[config.mk]
export PLATFORM = asap7
export DESIGN_NAME = mem_port_arbiter
export DESIGN_NICKNAME = d
export VERILOG_FILES = /design/src/rtl/mem_port_arbiter.sv
export SDC_FILE = /design/constraint.sdc
export NUM_CORES = 1
export LEC_CHECK = 0
export BUFFER_PORTS_ARGS = -buffer_cell BUFx2_ASAP7_75t_R
export CAP_MARGIN = 5
export CORE_MARGIN = 1.2
export CORE_UTILIZATION = 40
export CORNER = WC
export CTS_CLUSTER_DIAMETER = 5
export DETAILED_ROUTE_END_ITERATION = 8
export PLACE_DENSITY = 0.68
export SYNTH_ARGS = -nofsm -noshare
export SYNTH_HDL_FRONTEND = slang
export SYNTH_SLANG_ARGS = --single-unit
[constraint.sdc]
# times in ps, capacitances in fF
create_clock -name clock -period 670 [get_ports clock]
set_input_delay 33.5 -clock clock [delete_from_list [all_inputs] [get_ports clock]]
set_output_delay 33.5 -clock clock [all_outputs]
set_load 1 [all_outputs]
[src/rtl/mem_port_arbiter.sv]
// Registered request/grant arbiter sharing one single-port synchronous RAM between port A and port B.
// Optional feature: define MEM_ARB_WPROTECT_EN to block port-A writes below PROT_TOP (prot_err pulses instead).

module mem_port_arbiter #(
    parameter int              AW       = 8,
    parameter int              DW       = 8,
    parameter int              PRIORITY = 0,
    parameter logic [AW-1:0]   PROT_TOP = 8'h10
) (
    input  logic          clock,
    input  logic          reset_N,
    input  logic          a_req,
    input  logic          a_we,
    input  logic [AW-1:0] a_adrs,
    input  logic [DW-1:0] a_wdata,
    output logic          a_gnt,
    output logic          a_rvalid,
    output logic [DW-1:0] a_rdata,
    input  logic          b_req,
    input  logic          b_we,
    input  logic [AW-1:0] b_adrs,
    input  logic [DW-1:0] b_wdata,
    output logic          b_gnt,
    output logic          b_rvalid,
    output logic [DW-1:0] b_rdata,
    output logic [AW-1:0] ram_adrs,
    output logic [DW-1:0] ram_data,
    output logic          ram_wr_en,
    input  logic [DW-1:0] ram_q,
    output logic          busy,
    output logic          owner,
    output logic          prot_err
);

    localparam logic [1:0] ST_IDLE  = 2'd0;
    localparam logic [1:0] ST_ISSUE = 2'd1;
    localparam logic [1:0] ST_RESP  = 2'd2;

`ifdef MEM_ARB_WPROTECT_EN
    localparam logic PROT_EN = 1'b1;
`else
    localparam logic PROT_EN = 1'b0;
`endif

    logic [1:0]    state_r;
    logic [1:0]    state_nx_s;
    logic          win_b_r;
    logic          we_r;
    logic          last_b_r;
    logic          start_s;
    logic          pick_b_s;
    logic          sel_we_s;
    logic [AW-1:0] sel_adrs_s;
    logic [DW-1:0] sel_wdata_s;
    logic          blk_s;

    function automatic logic prot_hit(input logic is_b, input logic we, input logic [AW-1:0] adrs);
        return PROT_EN && !is_b && we && (adrs < PROT_TOP);
    endfunction

    // Winner selection among the requests sampled in IDLE
    always_comb begin
        pick_b_s = 1'b0;
        case ({a_req, b_req})
            2'b10: pick_b_s = 1'b0;
            2'b01: pick_b_s = 1'b1;
            2'b11: begin
                if (PRIORITY == 1) begin
                    pick_b_s = 1'b0;
                end else if (PRIORITY == 2) begin
                    pick_b_s = 1'b1;
                end else begin
                    pick_b_s = ~last_b_r;
                end
            end
            default: pick_b_s = 1'b0;
        endcase
    end

    // Mux the winning request fields and flag protected writes
    always_comb begin
        start_s     = (state_r == ST_IDLE) && (a_req || b_req);
        sel_we_s    = pick_b_s ? b_we    : a_we;
        sel_adrs_s  = pick_b_s ? b_adrs  : a_adrs;
        sel_wdata_s = pick_b_s ? b_wdata : a_wdata;
        blk_s       = prot_hit(pick_b_s, sel_we_s, sel_adrs_s);
    end

    // Next-state logic for the IDLE/ISSUE/RESP schedule
    always_comb begin
        state_nx_s = state_r;
        case (state_r)
            ST_IDLE: begin
                if (a_req || b_req) begin
                    state_nx_s = ST_ISSUE;
                end else begin
                    state_nx_s = ST_IDLE;
                end
            end
            ST_ISSUE: begin
                if (we_r) begin
                    state_nx_s = ST_IDLE;
                end else begin
                    state_nx_s = ST_RESP;
                end
            end
            ST_RESP: state_nx_s = ST_IDLE;
            default: state_nx_s = ST_IDLE;
        endcase
    end

    // State, latched access and all registered outputs; reset aborts any access in flight
    always_ff @(posedge clock or negedge reset_N) begin
        if (!reset_N) begin
            state_r   <= ST_IDLE;
            win_b_r   <= 1'b0;
            we_r      <= 1'b0;
            last_b_r  <= 1'b1;
            a_gnt     <= 1'b0;
            b_gnt     <= 1'b0;
            a_rvalid  <= 1'b0;
            b_rvalid  <= 1'b0;
            a_rdata   <= {DW{1'b0}};
            b_rdata   <= {DW{1'b0}};
            ram_adrs  <= {AW{1'b0}};
            ram_data  <= {DW{1'b0}};
            ram_wr_en <= 1'b0;
            busy      <= 1'b0;
            owner     <= 1'b0;
            prot_err  <= 1'b0;
        end else begin
            state_r   <= state_nx_s;
            busy      <= (state_nx_s != ST_IDLE);
            a_gnt     <= 1'b0;
            b_gnt     <= 1'b0;
            ram_wr_en <= 1'b0;
            prot_err  <= 1'b0;
            a_rvalid  <= 1'b0;
            b_rvalid  <= 1'b0;
            if (start_s) begin
                win_b_r   <= pick_b_s;
                we_r      <= sel_we_s;
                ram_adrs  <= sel_adrs_s;
                ram_data  <= sel_wdata_s;
                ram_wr_en <= sel_we_s && !blk_s;
                prot_err  <= blk_s;
                a_gnt     <= !pick_b_s;
                b_gnt     <= pick_b_s;
                owner     <= pick_b_s;
                last_b_r  <= pick_b_s;
            end
            // RAM output is valid during RESP; capture it for the winner
            if (state_r == ST_RESP) begin
                if (win_b_r) begin
                    b_rdata  <= ram_q;
                    b_rvalid <= 1'b1;
                end else begin
                    a_rdata  <= ram_q;
                    a_rvalid <= 1'b1;
                end
            end
        end
    end

endmodule
==> run_results.csv, run 1 <==
group,metric,value,unit
status,status,"finished clean",
route,dr.max_layer_used,"M5",
cts,cts_setup_buffers,0,
global_route,grt_max_degree,26,
cells_and_area,num_antenna_cells,0,
route,wl,641,um
cts,ctsResizeCount,0,
critical_path,end_kind,"register",
cells_and_area,drive_above_1_share,53.1,%
route,drt_iter0_drc,61,
route,vias,2344,
yosys,syn_area_per_cell,0.164,um2
cts,cts_tree,"built",
sta,fmax,2.36,GHz
sta,fin_crit_sh,63.3,%
power,vdd_drop_max,1.64,mV
die,die-width,10.6,um
cells_and_area,fin_util,63.9,%
placement,placed_cell_area,35.5,um2
critical_path,critPathBufInv,1,
cts,clk_latency,83,ps
route,vias_per_cell,5.75,
die,core_region_area,63.8,um2
cts,clockBufferDepth,2,
power,power.switching,94.8,uW
yosys,synth_top_cell_by_area,"DFFASRHQNx1",
route,dr_wl_m3,290,um
cts,root_buffer,"BUFx2",
power,powerDensity,7020,nW/um2
sta,slew_viol_final,0,
yosys,synth_cell_types,21,
global_route,track_usage,7.02,%
placement,io_buffer_count,84,
hold_path,hp-class,"in -> reg",
yosys,syn_area,27.0,um2
critical_path,worstSetupPathType,"reg -> reg",
sta,setup_viol_count_final,0,
global_route,gr-total-overflow,0,
route,firstDrtPassIters,4,
sta,finalSetupTns,0,ps
power,netSwitchingFraction,33.1,%
run,drv_cap,0,
yosys,synth.top_cell.area_share,60.4,%
cts,clk_pin_slew,61,ps
die,die_y,10.6,um
critical_path,path_max_fanout,21,
critical_path,max_stage_delay,155,ps
die,ios,86,
route,m2_length,227,um
critical_path,cp.arrival,508,ps
critical_path,critical_path.cell_chain,"AND2x4 -> OA211x2 -> AO222x2 -> BUFx2",
global_route,grt_pass1_vias,2183,
die,std_cell_rows,29,
power,pwr-share-clk,11.1,%
critical_path,critPathSlowestCell,"DFFASRHQNx1",
placement,gp_congestion,0.552,
power,p_leak,0.360,uW
cells_and_area,fin_nets,395,
die,dieArea,113,um2
power,power_frac_seq,39.9,%
sta,fin_crit,424,ps
power,intPower,191,uW
cts,ctsHoldBuffers,53,
sta,skew,9.55,ps
route,wl_m4,91,um
critical_path,worstSetupStartpointType,"register",
cells_and_area,finalInstanceArea,40.8,um2
sta,grt_setup_unrepaired,"false",
sta,tightest_slew,201,ps
yosys,synth_warnings,1,
yosys,seq_area_frac_synth,60.4,%
route,avgRoutedWirePerCell,1.57,um
critical_path,crit_family,"compound AO/OA/AOI/OAI gates",
placement,hpwl,443,um
cts,cts_buffers,5,
cells_and_area,synthToLayoutAreaGrowth,51.2,%
yosys,synthTopCellsByArea,"DFFASRHQNx1 60%, AO222x2 11%, INVx1 7.5%, AO21x1 3.2%, AND4x1 3.0%",
die,initial_utilization,42.3,%
yosys,ys_ff_latch,43,
power,combPwrFrac,49.0,%
route,ant_nets,0,
sta,hold_violations,0,
route,drc,0,
sta,slew_headroom,37.3,%
yosys,syn_inst,165,
cts,cts_num_sinks,43,
cts,htreeDepth,2,
global_route,grt_pass1_wl,1010,um
critical_path,crit_required,754,ps
-- Yosys cell counts --
cell	number
AND3x1	2
OR4x1	8
TIEHIx1	1
AO22x1	1
INVx2	1
BUFx2	8
INVx1	46
OA21x2	8
BUFx6f	1
OR3x1	1
BUFx12f	1
AND4x1	8
AO222x2	17
TIELOx1	1
OR2x2	1
BUFx3	3
AO21x1	10
AND2x4	1
OAI21x1	1
OA211x2	2
DFFASRHQNx1	43
-- state kept, by name (all words and copies together) (netlist names), 2 cells and up --
name,cells
ram_data,8
b_rdata,8
ram_adrs,8
a_rdata,8
state_r,2
-- cells by family (layout without fill, tap and decap cells) --
family | count (synthesis) | in the layout | share of synthesized area, %
DFF | 43 | 43 | 60.4
buffers and inverters | 60 | 203 | 12.3
AOI/OAI and AO/OA | 39 | 39 | 19.1
and+or+nand+nor | 21 | 21 | 7.89
other | 2 | 44 | 0.324
-- per-stage QoR --
| stage | std cells | worst slack [ps] | hold WS, ps | power (uW) |
|---|---|---|---|---|
| global placement | 337 | 282 | 70.6 | 236 |
| global route | 408 | 236 | 0.0813 | 300 |
| floorplan | 207 | 343 | -9.34 | 205 |
| finish | 408 | 246 | 8.77 | 286 |
| CTS | 398 | 250 | 2.75 | 287 |
| detailed placement | 337 | 274 | 71.0 | 238 |
-- final timing paths --
kind	start	endpoint	slack, ps	cells after the start
worst max-delay path	state_r[1]	ram_adrs[2]	246	4
max in group asynchronous	reset_N	ram_data[2]	554	5
worst min register to register	we_r	state_r[1]	99	1
worst max register to register	state_r[1]	ram_adrs[2]	246	4
min in group asynchronous	reset_N	last_b_r	16	5
worst min-delay path	b_we	we_r	9	3
-- layer usage --
| metal | up-vias | GRT usage (%) |
|---|---|---|
| M7 | - | 0 |
| M6 | 0 | 0 |
| M5 | 0 | 2.39 |
| M4 | 36 | 4.47 |
| M3 | 180 | 12.9 |
| M2 | 1244 | 14.9 |
| M1 | 884 | - |
-- worst reg2reg max path: stages (launching register included) --
cell         delay (ps)
DFFASRHQNx1         155
AND2x4               59
OA211x2             100
AO222x2              83
BUFx2                31
-- power groups by stage --
stage                     sequential, uW  combinational, uW  clock, uW
after CTS                            114                140       32.3
after detailed placement             116                122          0
final                                114                140       31.9
after floorplan                      109               95.6          0
after global routing                 116                149       34.1
after global placement               116                121          0
-- area by class of cell --
cell class / count / area (um2)
well taps: 58 / 1.69
repair buffers: 148 / 10.8
inverters: 47 / 2.07
clock inverters: 2 / 0.175
multi-input cells: 60 / 7.28
clock buffers: 6 / 0.569
flip-flops and latches: 43 / 16.3
tie cells: 44 / 1.92
fillers: 379 / 23.1
-- cell usage in the layout, fill, tap and decap left out --
cell / Yosys / layout
INVx4: 0 / 2
DFFASRHQNx1: 43 / 43
AND3x1: 2 / 2
INVx2: 1 / 1
BUFx10: 0 / 1
OR4x1: 8 / 8
OA21x2: 8 / 8
AO22x1: 1 / 1
TIEHIx1: 1 / 43
AND4x1: 8 / 8
INVx1: 46 / 46
OR2x2: 1 / 1
AO222x2: 17 / 17
AO21x1: 10 / 10
OAI21x1: 1 / 1
AND2x4: 1 / 1
OA211x2: 2 / 2
BUFx2: 8 / 153
OR3x1: 1 / 1
TIELOx1: 1 / 1
Power figures use the tool's default switching activity.
==> run 2: changes to the inputs <==
==> constraint.sdc (replaced) <==
# times in ps, capacitances in fF
create_clock -name clock -period 420 [get_ports clock]
set_input_delay 21 -clock clock [delete_from_list [all_inputs] [get_ports clock]]
set_output_delay 21 -clock clock [all_outputs]
set_load 1 [all_outputs]
==> run_results.csv, run 2 (synthesized netlist as in run 1, its figures left out) <==
group,metric,value,unit
status,status,"finished clean",
cells_and_area,finalInstanceArea,42.5,um2
sta,slew_viol_final,0,
placement,placed_cell_area,35.7,um2
global_route,track_usage,7.89,%
sta,hold_violations,0,
cells_and_area,num_antenna_cells,0,
placement,gp_congestion,0.538,
cts,ctsResizeCount,0,
die,std_cell_rows,29,
cells_and_area,fin_nets,417,
route,avgRoutedWirePerCell,1.61,um
run,drv_cap,0,
route,ant_nets,0,
sta,layout_setup_ws,42.3,ps
sta,skew,10.0,ps
cts,root_buffer,"BUFx2",
power,powerDensity,11000,nW/um2
cts,clockBufferDepth,2,
power,power_frac_seq,37.1,%
sta,finalSetupTns,0,ps
critical_path,path_max_fanout,21,
critical_path,worstSetupStartpointType,"register",
critical_path,worstSetupPathType,"reg -> reg",
global_route,grt_max_degree,25,
power,power.switching,152,uW
route,wl,694,um
die,die-width,10.6,um
cells_and_area,final_cell_mix,"174 x BUFx2, 46 x INVx1, 43 x DFFASRHQNx1, 43 x TIEHIx1, 17 x AO222x2",
hold_path,hp-class,"in -> async",
sta,grt_setup_unrepaired,"false",
cells_and_area,synthToLayoutAreaGrowth,57.4,%
cells_and_area,drive_above_1_share,55.9,%
power,combPwrFrac,51.2,%
sta,tightest_slew,204,ps
critical_path,cp.arrival,461,ps
route,vias,2436,
placement,place_inst,340,
global_route,grt_pass1_wl,1130,um
power,vdd_drop_max,2.72,mV
cts,cts_setup_buffers,0,
die,ios,86,
critical_path,crit_required,504,ps
die,dieArea,113,um2
cts,clk_pin_slew,62,ps
route,drc,0,
global_route,gr-total-overflow,0,
power,netSwitchingFraction,32.6,%
sta,setup_viol_count_final,0,
global_route,grt_pass1_vias,2448,
placement,io_buffer_count,84,
power,pwr-share-clk,11.6,%
die,core_region_area,63.8,um2
power,p_leak,0.383,uW
route,vias_per_cell,5.67,
die,die_y,10.6,um
route,m2_length,239,um
cells_and_area,fin_util,66.5,%
cts,cts_num_sinks,43,
cells_and_area,stdcell_count,430,
cts,clk_latency,82,ps
sta,fin_crit_sh,89.9,%
critical_path,end_kind,"register",
cts,htreeDepth,2,
route,dr_wl_m3,332,um
sta,fmax,2.65,GHz
route,firstDrtPassIters,4,
route,dr.max_layer_used,"M5",
placement,hpwl,455,um
cts,cts_tree,"built",
sta,fin_crit,378,ps
sta,slew_headroom,36.4,%
cts,ctsHoldBuffers,82,
cells_and_area,final_common_cell,"BUFx2",
placement,pre_cts_ws,80.0,ps
die,initial_utilization,42.3,%
cells_and_area,nFillCells,349,
power,intPower,314,uW
cts,cts_buffers,5,
route,wl_m4,82,um
route,drt_iter0_drc,48,
==> run 2: path summary, 6_finish.rpt <==
kind                             from     endpoint  slack (ps)  cells after the start
hold / removal                reset_N     last_b_r           6                      5
min in group clock           ram_q[6]   a_rdata[6]          12                      4
setup / recovery           state_r[0]  ram_adrs[6]          42                      4
max in group asynchronous     reset_N         busy         316                      5
hold reg to reg                  we_r   state_r[1]          92                      1
setup reg to reg           state_r[0]  ram_adrs[6]          42                      4
==> run 2: layout make-up <==
class	count	area (um2)	share of cell area (%)
Timing Repair Buffer	170	12.4	29.2
Clock inverter	1	0.0729	0.172
Tie cell	44	1.92	4.53
Sequential cell	43	16.3	38.4
Inverter	47	2.07	4.87
Clock buffer	7	0.744	1.75
Tap cell	58	1.69	3.98
Multi-Input combinational cell	60	7.28	17.1
==> run 2: power by group through the flow <==
stage | clock network (uW) | logic, uW | registers (uW)
after floorplan | 0 | 152 | 174
after global placement | 0 | 204 | 176
after detailed placement | 0 | 205 | 177
after CTS | 54.6 | 239 | 174
after global routing | 57.9 | 254 | 176
final | 54.2 | 239 | 173
==> run 2: metal layers <==
layer,vias up,track usage [%]
M1,928,-
M2,1298,15.5
M3,174,16.2
M4,36,3.97
M5,0,2.99
M6,0,0
M7,-,0
==> run 2: through the flow <==
step                hold WS [ps]  power (uW)
floorplan                  -21.8         326
global placement            57.9         380
detailed placement          58.6         382
CTS                         4.80         467
global route                1.58         488
finish                      5.68         467
==> run 2: critical path, stage by stage, from the launching register on <==
cell	delay, ps
DFFASRHQNx1	122
AND2x4	44
OA211x2	99
AO222x2	82
BUFx2	32
